[config.mk]
export PLATFORM = asap7
export DESIGN_NAME = piso_frame_serializer
export DESIGN_NICKNAME = d
export VERILOG_FILES = /design/src/rtl/shift_pkg.sv /design/src/rtl/sr_down_counter.sv /design/src/rtl/piso_frame_serializer.sv
export SDC_FILE = /design/constraint.sdc
export NUM_CORES = 1
export LEC_CHECK = 0
export ABC_AREA = 1
export BUFFER_PORTS_ARGS = -buffer_cell BUFx2_ASAP7_75t_R
export CORE_AREA = 1 1 5.1 5.3
export CORNER = TC
export CTS_CLUSTER_DIAMETER = 40
export CTS_CLUSTER_SIZE = 8
export DETAILED_ROUTE_END_ITERATION = 12
export DIE_AREA = 0 0 6.1 6.3
export GPL_TIMING_DRIVEN = 0
export PLACE_DENSITY_LB_ADDON = 0.1
export SYNTH_ARGS = -nofsm -noshare
export SYNTH_HDL_FRONTEND = slang
export SYNTH_SLANG_ARGS = --single-unit
[constraint.sdc]
# times in ps, capacitances in fF
create_clock -name clk -period 190 [get_ports clk]
set_clock_uncertainty 15 [all_clocks]
set_input_delay 0 -clock clk [delete_from_list [all_inputs] [get_ports clk]]
set_output_delay 0 -clock clk [all_outputs]
set_load 2 [all_outputs]
[src/rtl/shift_pkg.sv]
// rtl/shift_pkg.sv - shared state encodings and widths for the shift-register family
package shift_pkg;

  typedef enum logic [1:0] {
    ST_IDLE  = 2'd0,
    ST_SHIFT = 2'd1,
    ST_GAP   = 2'd2
  } state_t;

  // Default frame width, shared with the downstream SIPO register.
  localparam int SR_WIDTH = 3;
  localparam int GAP_CW   = 4;

endpackage

[src/rtl/sr_down_counter.sv]
// rtl/sr_down_counter.sv - loadable down counter that saturates at zero
module sr_down_counter #(
  parameter int W = 4
) (
  input  logic         clk,
  input  logic         clear,
  input  logic         load,
  input  logic [W-1:0] load_val,
  input  logic         dec,
  output logic [W-1:0] count,
  output logic         zero
);

  always_ff @(posedge clk) begin
    if (clear) begin
      count <= '0;
    end else if (load) begin
      count <= load_val;
    end else if (dec && (count != '0)) begin
      count <= count - 1'b1;
    end
  end

  assign zero = (count == '0);

endmodule

[src/rtl/piso_frame_serializer.sv]
// rtl/piso_frame_serializer.sv - parallel-in/serial-out frame transmitter
// Drives the SIPO serial input with framed bits, valid and last-bit markers.
module piso_frame_serializer
  import shift_pkg::*;
#(
  parameter int WIDTH      = SR_WIDTH,
  parameter int MSB_FIRST  = 1,
  parameter int GAP_CYCLES = 0
) (
  input  logic             clk,
  input  logic             clear,
  input  logic [WIDTH-1:0] din,
  input  logic             din_valid,
  output logic             din_ready,
  output logic             so,
  output logic             so_valid,
  output logic             frame_done,
  output logic             busy
);

  localparam int CW = $clog2(WIDTH);
  localparam logic [CW-1:0]     BIT_LOAD = CW'(WIDTH - 1);
  localparam logic [GAP_CW-1:0] GAP_LOAD = (GAP_CYCLES > 0) ? GAP_CW'(GAP_CYCLES - 1) : '0;

  function automatic logic head_bit(input logic [WIDTH-1:0] w);
    return (MSB_FIRST != 0) ? w[WIDTH-1] : w[0];
  endfunction

  function automatic logic [WIDTH-1:0] shifted(input logic [WIDTH-1:0] w);
    return (MSB_FIRST != 0) ? {w[WIDTH-2:0], 1'b0} : {1'b0, w[WIDTH-1:1]};
  endfunction

  state_t            state;
  logic [WIDTH-1:0]  sr;
  logic [CW-1:0]     bit_count;
  logic              bit_zero;
  logic [GAP_CW-1:0] gap_count;
  logic              gap_zero;
  logic              xfer;
  logic              last_bit;

  assign last_bit  = (state == ST_SHIFT) && bit_zero;
  assign din_ready = !clear && ((state == ST_IDLE) || (last_bit && (GAP_CYCLES == 0)));
  assign xfer      = din_valid && din_ready;

  sr_down_counter #(.W(CW)) u_bit_cnt (
    .clk      (clk),
    .clear    (clear),
    .load     (xfer),
    .load_val (BIT_LOAD),
    .dec      ((state == ST_SHIFT) && !bit_zero),
    .count    (bit_count),
    .zero     (bit_zero)
  );

  sr_down_counter #(.W(GAP_CW)) u_gap_cnt (
    .clk      (clk),
    .clear    (clear),
    .load     (last_bit && (GAP_CYCLES != 0)),
    .load_val (GAP_LOAD),
    .dec      (state == ST_GAP),
    .count    (gap_count),
    .zero     (gap_zero)
  );

  // Outputs are computed for the cycle that follows each edge, so they stay registered.
  always_ff @(posedge clk) begin
    if (clear) begin
      state      <= ST_IDLE;
      sr         <= '0;
      so         <= 1'b0;
      so_valid   <= 1'b0;
      frame_done <= 1'b0;
      busy       <= 1'b0;
    end else begin
      case (state)
        ST_IDLE: begin
          frame_done <= 1'b0;
          if (xfer) begin
            state    <= ST_SHIFT;
            sr       <= din;
            so       <= head_bit(din);
            so_valid <= 1'b1;
            busy     <= 1'b1;
          end else begin
            so       <= 1'b0;
            so_valid <= 1'b0;
            busy     <= 1'b0;
          end
        end
        ST_SHIFT: begin
          if (!bit_zero) begin
            sr         <= shifted(sr);
            so         <= head_bit(shifted(sr));
            so_valid   <= 1'b1;
            frame_done <= (bit_count == CW'(1));
            busy       <= 1'b1;
          end else if (GAP_CYCLES != 0) begin
            state      <= ST_GAP;
            so         <= 1'b0;
            so_valid   <= 1'b0;
            frame_done <= 1'b0;
            busy       <= 1'b1;
          end else if (xfer) begin
            sr         <= din;
            so         <= head_bit(din);
            so_valid   <= 1'b1;
            frame_done <= 1'b0;
            busy       <= 1'b1;
          end else begin
            state      <= ST_IDLE;
            so         <= 1'b0;
            so_valid   <= 1'b0;
            frame_done <= 1'b0;
            busy       <= 1'b0;
          end
        end
        ST_GAP: begin
          so         <= 1'b0;
          so_valid   <= 1'b0;
          frame_done <= 1'b0;
          busy       <= (gap_count != '0);
          if (gap_zero) begin
            state <= ST_IDLE;
          end
        end
        default: begin
          state      <= ST_IDLE;
          so         <= 1'b0;
          so_valid   <= 1'b0;
          frame_done <= 1'b0;
          busy       <= 1'b0;
        end
      endcase
    end
  end

endmodule

==> metrics.txt, run 1 <==
syn nets=between 40 and 50; Final Cycle Share=0.970; Via-to-Cell Ratio=approximately 4.1; Die X=between 6 and 7 µm; RSZ-0062 raised after global routing=false; vias=around 400; setup ws final=5.72 ps; Final Total Pwr=roughly 110 µW; Num CTS Buffers=3; Initial Util=0.326; M3 WL=50 µm; Clock Sinks=8; status=finished clean; Mapped Area=5.35 µm²; Worst setup EP type=register; Async SR Flop Fraction=0; Ys Warns=1; M4 WL=about 9 µm; M2 wire length=between 20 and 30 µm; Multi-input gate area=2.51 µm²; dpl ws=-10.9 ps; Placeable Area=16.4 µm²; WP data arrival=a little under 200 ps; P_leak=6.53 nW; die area=around 38 µm²; CTS tree=done; most frequent cell after synthesis=DFFHQNx1; Setup Viol. Count Final=0; min Tclk post-route=about 180 ps; drt pass-1 iters=2; Setup crit start kind=register; Filler Cells Inserted=100; Hold WC Path Type=primary input to register; H-tree Lvls=1; Routability Congestion=roughly 0.47; number of global-route vias before repair=roughly 440; Peak Freq=5.43 GHz; Routed Antenna Nets=0; Overall Global Routing Usage=0.0362; Seq cells post-synth=8; fin area=slightly above 8 µm²; ys flop type=DFFHQNx1; Avg Cell Area, Syn=~0.13 µm²; largest net degree at the start of global routing=7; cells after synthesis=between 40 and 50; sequential-to-total area share from yosys stat=0.436; clk root buf=BUFx2; initial DRC count=4; Post-CTS Resized=0; wire length per cell=around 0.98 µm; PwrDens=roughly 14,000 nW/µm²; Final Util=0.500; Placed Area=~6.9 µm²; Clk Latency, worst-skew pair=37 ps; Inst Count DP=81; share of layout cells above drive strength 1=0.515; Crit Path Max Fanout=3; WL final=96 µm; Synth area leaders=DFFHQNx1 (44%), NAND2x1 (11%), NAND3x1 (6.0%); synth cell count leaders=DFFHQNx1 (8), INVx1 (7), NAND2x1 (7); Synth area leader=DFFHQNx1; drt drc=0; Setup CP Type=register to register; Syn-to-layout area delta=53.1%; Cell Rows=15; FF-to-FF Start=u_bit_cnt.count[1]; clk buf depth=2; Port Buf Inserts=9; fin. max-slew vios=0; Top Ports=11; Antenna Cells=0; VDD IR-drop max=2.21 mV; Die Height=roughly 6.3 µm; Clock transition at path regs=roughly 15 ps; non-filler cells, final=98; Synth top area share=0.436; final hold vios=0; min-delay src=din_valid; Synth cell types=15; Max-Cap Viols=0; Slew headroom=0.875; Slew @ Worst Pin=about 40 ps; nets=76; hpwl dp=66.7 µm; critical path required time=201 ps; area occupied by registers=roughly 2.3 µm²; first-pass GRT wire length=159 µm; grt ovf=0; worst setup path startpoint=u_bit_cnt.count[1]
==> final timing paths <==
path / to / cells past startpoint / slack, ps
hold reg to reg: sr[1] / 3 / 58
setup / recovery: sr[1] / 5 / 6
hold / removal: sr[1] / 5 / 2
setup reg to reg: sr[1] / 5 / 6
==> registers in the layout, indices dropped and copies added, names as in the netlist <==
register,flops
state,1
so,1
frame_done,1
so_valid,1
u_bit_cnt.count,2
sr,2
==> worst max-delay path, stage by stage, from the launching register on <==
cell	delay [ps]
DFFHQNx1	57
AOI21x1	28
BUFx3	26
BUFx3	20
NAND3x1	11
NAND2x1	14
==> what timing repair did <==
item | 4_1_cts | 5_1_grt
endpoints found under the setup margin | 4 | 4
setup buffers | 4 | 1
endpoints found under the hold margin | 8 | 1
hold buffers | 8 | 1
pin swaps | 1 | 0
==> per-stage QoR <==
| stage | setup TNS [ps] | hold WS [ps] |
|---|---|---|
| CTS | 0 | 0.446 |
| global route | 0 | 1.90 |
| floorplan | 0 | -8.45 |
| finish | 0 | 2.29 |
| global placement | -12.6 | 9.81 |
| detailed placement | -22.5 | 10.4 |
==> cell usage in the layout (no fill, tap or decap), drive strengths merged, types with 2 or more instances in the layout <==
| cell | instances |
|---|---|
| DFFHQN | 8 |
| NOR2 | 4 |
| BUF | 28 |
| OA21 | 3 |
| INV | 8 |
| NAND3 | 2 |
| NAND2 | 7 |
| AO21 | 3 |
==> where the power goes <==
group / switching [mW] / total (mW) / internal (mW)
Sequential: 0.00186 / 0.0553 / 0.0534
Combinational: 0.0119 / 0.0247 / 0.0128
Clock: 0.0167 / 0.0328 / 0.0161
==> per-layer routing <==
| metal | vias up | share of wire | global-route usage |
|---|---|---|---|
| M7 | - | 0 | 0 |
| M6 | 0 | 0 | 0 |
| M5 | 0 | 0.073 | 0.0337 |
| M4 | 9 | 0.094 | 0.0264 |
| M3 | 14 | 0.52 | 0.0724 |
| M2 | 197 | 0.29 | 0.0462 |
| M1 | 181 | - | - |
==> final cells by class <==
cell class	count	area share
Timing Repair Buffer	23	0.214
Multi-Input combinational cell	24	0.306
Sequential cell	8	0.285
Buffer	2	0.0178
Inverter	8	0.0445
Clock buffer	3	0.0267
Tap cell	30	0.107
==> cell families after synthesis <==
group | Yosys count | share of synthesized area
flops | 8 | 0.436
simple gates | 16 | 0.319
buf+inv | 10 | 0.0954
compound gates | 8 | 0.150
No activity file was read; power rests on OpenSTA's default activity.
==> run 2: changes to the inputs <==
--- a/config.mk
+++ b/config.mk
@@ -7,12 +7,12 @@
 export LEC_CHECK = 0
 export ABC_AREA = 1
 export BUFFER_PORTS_ARGS = -buffer_cell BUFx2_ASAP7_75t_R
-export CORE_AREA = 1 1 5.1 5.3
+export CORE_AREA = 2 2 6.1 6.3
 export CORNER = TC
 export CTS_CLUSTER_DIAMETER = 40
-export CTS_CLUSTER_SIZE = 8
+export CTS_CLUSTER_SIZE = 40
 export DETAILED_ROUTE_END_ITERATION = 12
-export DIE_AREA = 0 0 6.1 6.3
+export DIE_AREA = 0 0 8.1 8.3
 export GPL_TIMING_DRIVEN = 0
 export PLACE_DENSITY_LB_ADDON = 0.1
 export SYNTH_ARGS = -nofsm -noshare
==> run 2 against run 1 <==
Compared with the run above:
- power rose by 2.8%
- sequential power barely moved
- global-route usage down 1.4 points
- non-clock buffer count increased by 1
- sequential share of layout area is 0.93 points lower
- core utilization up 2.4 points
- clock power increased by 2%
- combinational power grew 11%
- fmax shrank 0.97%
==> metrics.txt, run 2 (synthesis gave the netlist of run 1 again) <==
status=finished clean; critical path required time=175 ps (-26 ps); non-filler cells, final=99 (+1.0%); Initial Util=0.331 (+0.00439); worst reg2reg path endpoint=so; clk root buf=BUFx2; PwrDens=13,700 nW/µm² (-0.59%); Final Cycle Share=0.979 (+0.00948); nets=77 (+1.3%); Filler Cells Inserted=92 (-8.0%); Syn-to-layout area delta=58.3%; Port Buf Inserts=9 (unchanged); Via-to-Cell Ratio=4.34 (+6.1%); CTS tree=done; GRT M4 Usage=0.0162 (-0.0102); crit-path cells=AOI21x1 -> NOR2x2 -> BUFx6f; slowest stage delay, CP=60 ps (+2 ps); Slew headroom=0.864 (-0.0109); RSZ-0062 raised after global routing=true; setup ws final=3.92 ps (-1.80 ps); Setup Viol. Count Final=0 (unchanged); drt drc=0 (unchanged); Die Height=8.30 µm (+32%); Die X=8.10 µm (+33%); hpwl dp=80.4 µm (+21%); GR peak layer=M3; delay-heaviest family, CP=flip-flops; sw frac=0.274 (+0.00370); number of global-route vias before repair=413 (-5.1%); M3 usage=0.0404 (-0.0320); Net Switching=31.7 µW (+4.2%); Setup crit start kind=register; Crit Path Max Fanout=3 (unchanged); most frequent cells in the layout=BUFx2 (22), DFFHQNx1 (8), INVx1 (7), NAND2x1 (7), BUFx3 (4); vias=430 (+7.2%); Top Ports=11 (unchanged); clk buf depth=2 (unchanged); Comb power frac=0.236 (+0.017); Routability Congestion=0.508 (+8.1%); Clock power frac=0.288 (-0.003); drt pass-1 iters=3 (+1); M2 Use GR=0.0348 (-0.0114); sequential share of power=0.476 (-0.014); Cell Rows=15 (unchanged); Final Total Pwr=116 µW (+2.8%); dpl ws=-6.31 ps (+4.55 ps); R2R cell count=5 (unchanged); WL final=108 µm (+13%); WP data arrival=171 ps (-24 ps); die area=67.2 µm² (+75%); Peak Freq=5.37 GHz (-0.97%); biggest regs=sr x2, u_bit_cnt.count x2; first-pass GRT wire length=177 µm (+11%); worst reg-to-reg setup slack=5 ps (about the same); final hold vios=0 (unchanged); wire length per cell=1.09 µm (+11%); CP max-delay cell=DFFHQNx1; Overall Global Routing Usage=0.0221 (-0.0140); Hold WC Path Type=primary input to register; grt ovf=0 (unchanged); initial DRC count=13 (+9); Inst Count DP=81 (unchanged); Routed Antenna Nets=0 (unchanged); Setup CP Type=register to output pin; FF-to-FF Start=u_bit_cnt.count[0]; VDD IR-drop max=2.62 mV (+18%); Placeable Area=16.2 µm² (-1.3%); worst hold slack=2.08 ps (-0.207 ps); share of layout cells above drive strength 1=0.522 (+0.00703); H-tree Lvls=1 (unchanged); WHS Endpoint=sr[1]; Clock transition at path regs=16 ps (about the same); Antenna Cells=0 (unchanged); min-delay src=din[1]; hold depth=6 (+1); Worst setup EP type=output pin; largest net degree at the start of global routing=8 (+1); fin. max-slew vios=0 (unchanged); min Tclk post-route=186 ps (+1.80 ps); Pint=84.2 µW (+2.2%); Clock Sinks=8 (unchanged); Slew @ Worst Pin=43.6 ps (+3.50 ps); most common cell after layout, fill and taps aside=BUFx2; setup TNS=0 ps (unchanged); WP buf/inv=1 (-1); Num CTS Buffers=3 (unchanged); Max-Cap Viols=0 (unchanged); P_leak=7.10 nW (+8.8%); Clk Latency, worst-skew pair=38 ps (about the same)
## run 2: cell types whose count changed in the layout (fill, tap and decap cells not counted)
cell / previous run / this run
BUFx6f: 0 / 3
BUFx2: 23 / 22
BUFx3: 5 / 4
## run 2: routing by layer
metal,wire length (µm),vias to the layer above
M7,0,-
M2,36,219
M1,-,183
M3,50,20
M5,8,0
M6,0,0
M4,13,8
## run 2: power groups by stage
stage	sequential [mW]	combinational, mW	clock (mW)
6_report	0.0552	0.0274	0.0334
5_1_grt	0.0552	0.0285	0.0353
4_1_cts	0.0552	0.0250	0.0330
3_5_place_dp	0.0574	0.0182	0
3_3_place_gp	0.0572	0.0180	0
2_1_floorplan	0.0571	0.0132	0
## run 2: how the worst max path moves through the flow
| stage | slack [ps] | from | cells after the start | to |
|---|---|---|---|---|
| after floorplan | 2 | u_bit_cnt.count[1] | 4 | so |
| after global placement | -7 | u_bit_cnt.count[1] | 4 | so |
| after global routing | -2 | state[0] | 3 | din_ready |
| final | 4 | u_bit_cnt.count[0] | 3 | din_ready |
| after CTS | 6 | state[0] | 3 | din_ready |
| after detailed placement | -6 | u_bit_cnt.count[1] | 4 | so |
## run 2: per-stage QoR
step                      utilization  instance area (µm²)
after floorplan                     -                 5.35
after detailed placement        0.425                 6.88
after global routing            0.523                 8.47
after global placement          0.425                 6.88
after CTS                       0.500                 8.09
final                           0.523                 8.47
## run 2: repair_timing
item | in CTS | in global routing
hold buffers | 6 | 3
pin swaps | 1 | 1
hold endpoints to repair | 8 | 3
setup buffers | 5 | 1
cloned | 0 | 0
gates resized for setup | 0 | 2
setup endpoints to repair | 3 | 1
## run 2: cell type report
| class | count | area [µm²] | area share |
|---|---|---|---|
| buffer | 2 | 0.146 | 0.0172 |
| clock buffer | 3 | 0.219 | 0.0258 |
| inverter | 8 | 0.365 | 0.0430 |
| multi-input combinational | 24 | 2.51 | 0.296 |
| sequential | 8 | 2.33 | 0.275 |
| tap | 30 | 0.875 | 0.103 |
| timing repair buffer | 24 | 2.03 | 0.239 |
## run 2: tightest hold or removal path, stage by stage
cell and delay, ps:
BUFx2 15, BUFx2 17, NAND2x1 10, OAI21x1 8, NAND2x1 11, NAND2x1 7
==> run 3: changes to the inputs <==
--- a/config.mk
+++ b/config.mk
@@ -5,7 +5,6 @@
 export SDC_FILE = /design/constraint.sdc
 export NUM_CORES = 1
 export LEC_CHECK = 0
-export ABC_AREA = 1
 export BUFFER_PORTS_ARGS = -buffer_cell BUFx2_ASAP7_75t_R
 export CORE_AREA = 2 2 6.1 6.3
 export CORNER = TC
==> run 3 against run 2 <==
Compared with the run above:
- area after synthesis down 7.4%
- routed wire length decreased by 5.6%
- first-iteration DRC count rose by 23%
- die area unchanged
- worst setup slack better by 2.0 ps
- critical path depth stayed put
- largest cell class is now sequential cells
- final cell count shrank 6.1%
- register-to-register slack improved by 12 ps
- via count shrank 6.7%
==> metrics.txt, run 3 <==
Seq cells post-synth=8 (unchanged); synth cell count leaders=INVx1 (9), DFFHQNx1 (8), OA21x2 (5), AND3x1 (3); Hold WC Path Type=primary input to register; Mapped Area=4.96 µm² (-7.4%); Inst Count DP=77 (-4.9%); die area=67.2 µm² (unchanged); FF-to-FF Start=state[0]; Die X=8.10 µm (unchanged); Port Buf Inserts=10 (+1); M4 WL=10 µm (-23%); nets=71 (-7.8%); WL final=102 µm (-5.6%); final hold vios=0 (unchanged); Via-to-Cell Ratio=4.31 (-0.73%); vias=401 (-6.7%); first-pass GRT wire length=174 µm (-1.7%); Setup CP Type=register to output pin; clk buf depth=2 (unchanged); VDD IR-drop max=2.90 mV (+11%); hold depth=4 (-2); biggest regs=sr x2, u_bit_cnt.count x2; drt pass-1 iters=2 (-1); syn nets=43 (-10%); hpwl dp=77.7 µm (-3.4%); Synth cell types=14 (-1); M2 wire length=38 µm (+5.6%); Setup Viol. Count Final=0 (unchanged); CTS tree=done; Avg Cell Area, Syn=0.134 µm² (+5.2%); clk root buf=BUFx2; dpl ws=1.22 ps (+7.53 ps); critical path required time=175 ps (about the same); P_leak=6.16 nW (-13%); Placeable Area=16.2 µm² (unchanged); status=finished clean; Num CTS Buffers=3 (unchanged); wire length per cell=1.10 µm (+0.54%); Setup crit start kind=register; H-tree Lvls=1 (unchanged); cells after synthesis=37 (-12%); setup ws final=5.92 ps (+1.99 ps); Final Total Pwr=110 µW (-5.1%); Clock Sinks=8 (unchanged); share of layout cells above drive strength 1=0.587 (+0.0656); Slew headroom=0.885 (+0.0215); M3 WL=42 µm (-16%); initial DRC count=16 (+3); Synth area leader=DFFHQNx1; ys flop type=DFFHQNx1; Ys Warns=1 (unchanged); grt ovf=0 (unchanged); Syn-to-layout area delta=56.8%; fin. max-slew vios=0 (unchanged); Antenna Cells=0 (unchanged); min Tclk post-route=184 ps (-1.99 ps); most frequent cell after synthesis=INVx1; most common cell after layout, fill and taps aside=BUFx2; setup TNS=0 ps (unchanged); sequential-to-total area share from yosys stat=0.471 (+0.0346); PwrDens=14,200 nW/µm² (+3.5%); WP data arrival=169 ps (-2 ps); Synth area leaders=DFFHQNx1 (47%), OA21x2 (10%), INVx1 (7.9%); Synth top area share=0.471 (+0.0346); Overall Global Routing Usage=0.0208 (-0.00136); worst reg-to-reg setup slack=17 ps (+12 ps); Final Util=0.480 (-0.0432); Filler Cells Inserted=88 (-4.3%); Cell Rows=15 (unchanged); Peak Freq=5.43 GHz (+1.1%); worst reg2reg path endpoint=so_valid; min-delay src=din[2]; Clk Latency, worst-skew pair=37 ps (about the same); RSZ-0062 raised after global routing=false; Clock transition at path regs=15 ps (about the same); largest net degree at the start of global routing=6 (-2); Top Ports=11 (unchanged); Slew @ Worst Pin=36.7 ps (-6.89 ps); drt drc=0 (unchanged); Routed Antenna Nets=0 (unchanged); worst hold slack=1.29 ps (-0.796 ps); Placed Area=6.56 µm² (-4.7%); fin area=7.77 µm² (-8.3%); WHS Endpoint=so; number of global-route vias before repair=413 (unchanged); Worst setup EP type=output pin; Routability Congestion=0.475 (-6.5%); R2R cell count=4 (-1); Final Cycle Share=0.969 (-0.0105); Die Height=8.30 µm (unchanged); Initial Util=0.306 (-0.0243); Max-Cap Viols=0 (unchanged); most frequent cells in the layout=BUFx2 (24), INVx1 (9), DFFHQNx1 (8); Async SR Flop Fraction=0 (unchanged); non-filler cells, final=93 (-6.1%); Crit Path Max Fanout=4 (+1)
==> run 3: worst max-delay path by stage <==
stage,depth (start not counted),slack (ps),endpoint,from
2_1_floorplan,3,6,sr[1],u_bit_cnt.count[0]
3_3_place_gp,3,1,sr[1],u_bit_cnt.count[0]
3_5_place_dp,3,1,sr[1],u_bit_cnt.count[0]
4_1_cts,3,5,din_ready,state[0]
5_1_grt,3,2,din_ready,state[0]
6_report,3,6,din_ready,state[0]
==> run 3: kinds of logic after synthesis <==
| kind of cell | synth area share |
|---|---|
| and+or+nand+nor | 0.156 |
| buffers and inverters | 0.0941 |
| xor gates and xnor gates | 0.0324 |
| DFF | 0.471 |
| AOI/OAI and AO/OA | 0.247 |
==> run 3: area by class of cell <==
class                           count  area (µm²)  share of cell area
Buffer                              1      0.0729             0.00938
Clock buffer                        3       0.219              0.0281
Inverter                            9       0.394              0.0507
Timing Repair Buffer               23        1.72               0.221
Multi-Input combinational cell     19        2.16               0.278
Tap cell                           30       0.875               0.113
Sequential cell                     8        2.33               0.300
==> run 3: what timing repair did <==
action,in CTS,in global routing
hold endpoints to repair,8,0
setup endpoints to repair,1,0
hold buffers,10,0
gates resized for setup,0,0
setup buffers,3,0
==> run 3: worst max-delay path: stages (launching register included) <==
cell and delay [ps]:
DFFHQNx1 54, AO21x2 35, AND2x4 21, BUFx2 21
==> run 3: metal layers <==
metal  track usage  vias up  part of all wire
M7               0        -                 0
M6               0        0                 0
M5          0.0149        0             0.098
M4          0.0132        9             0.098
M3          0.0385       20              0.41
M2          0.0363      199              0.37
M1               -      173                 -
==> run 3: where the power goes <==
group | switching [mW] | total (mW) | internal [mW]
registers | 0.00152 | 0.0547 | 0.0531
clock network | 0.0166 | 0.0328 | 0.0161
logic | 0.00966 | 0.0226 | 0.0130
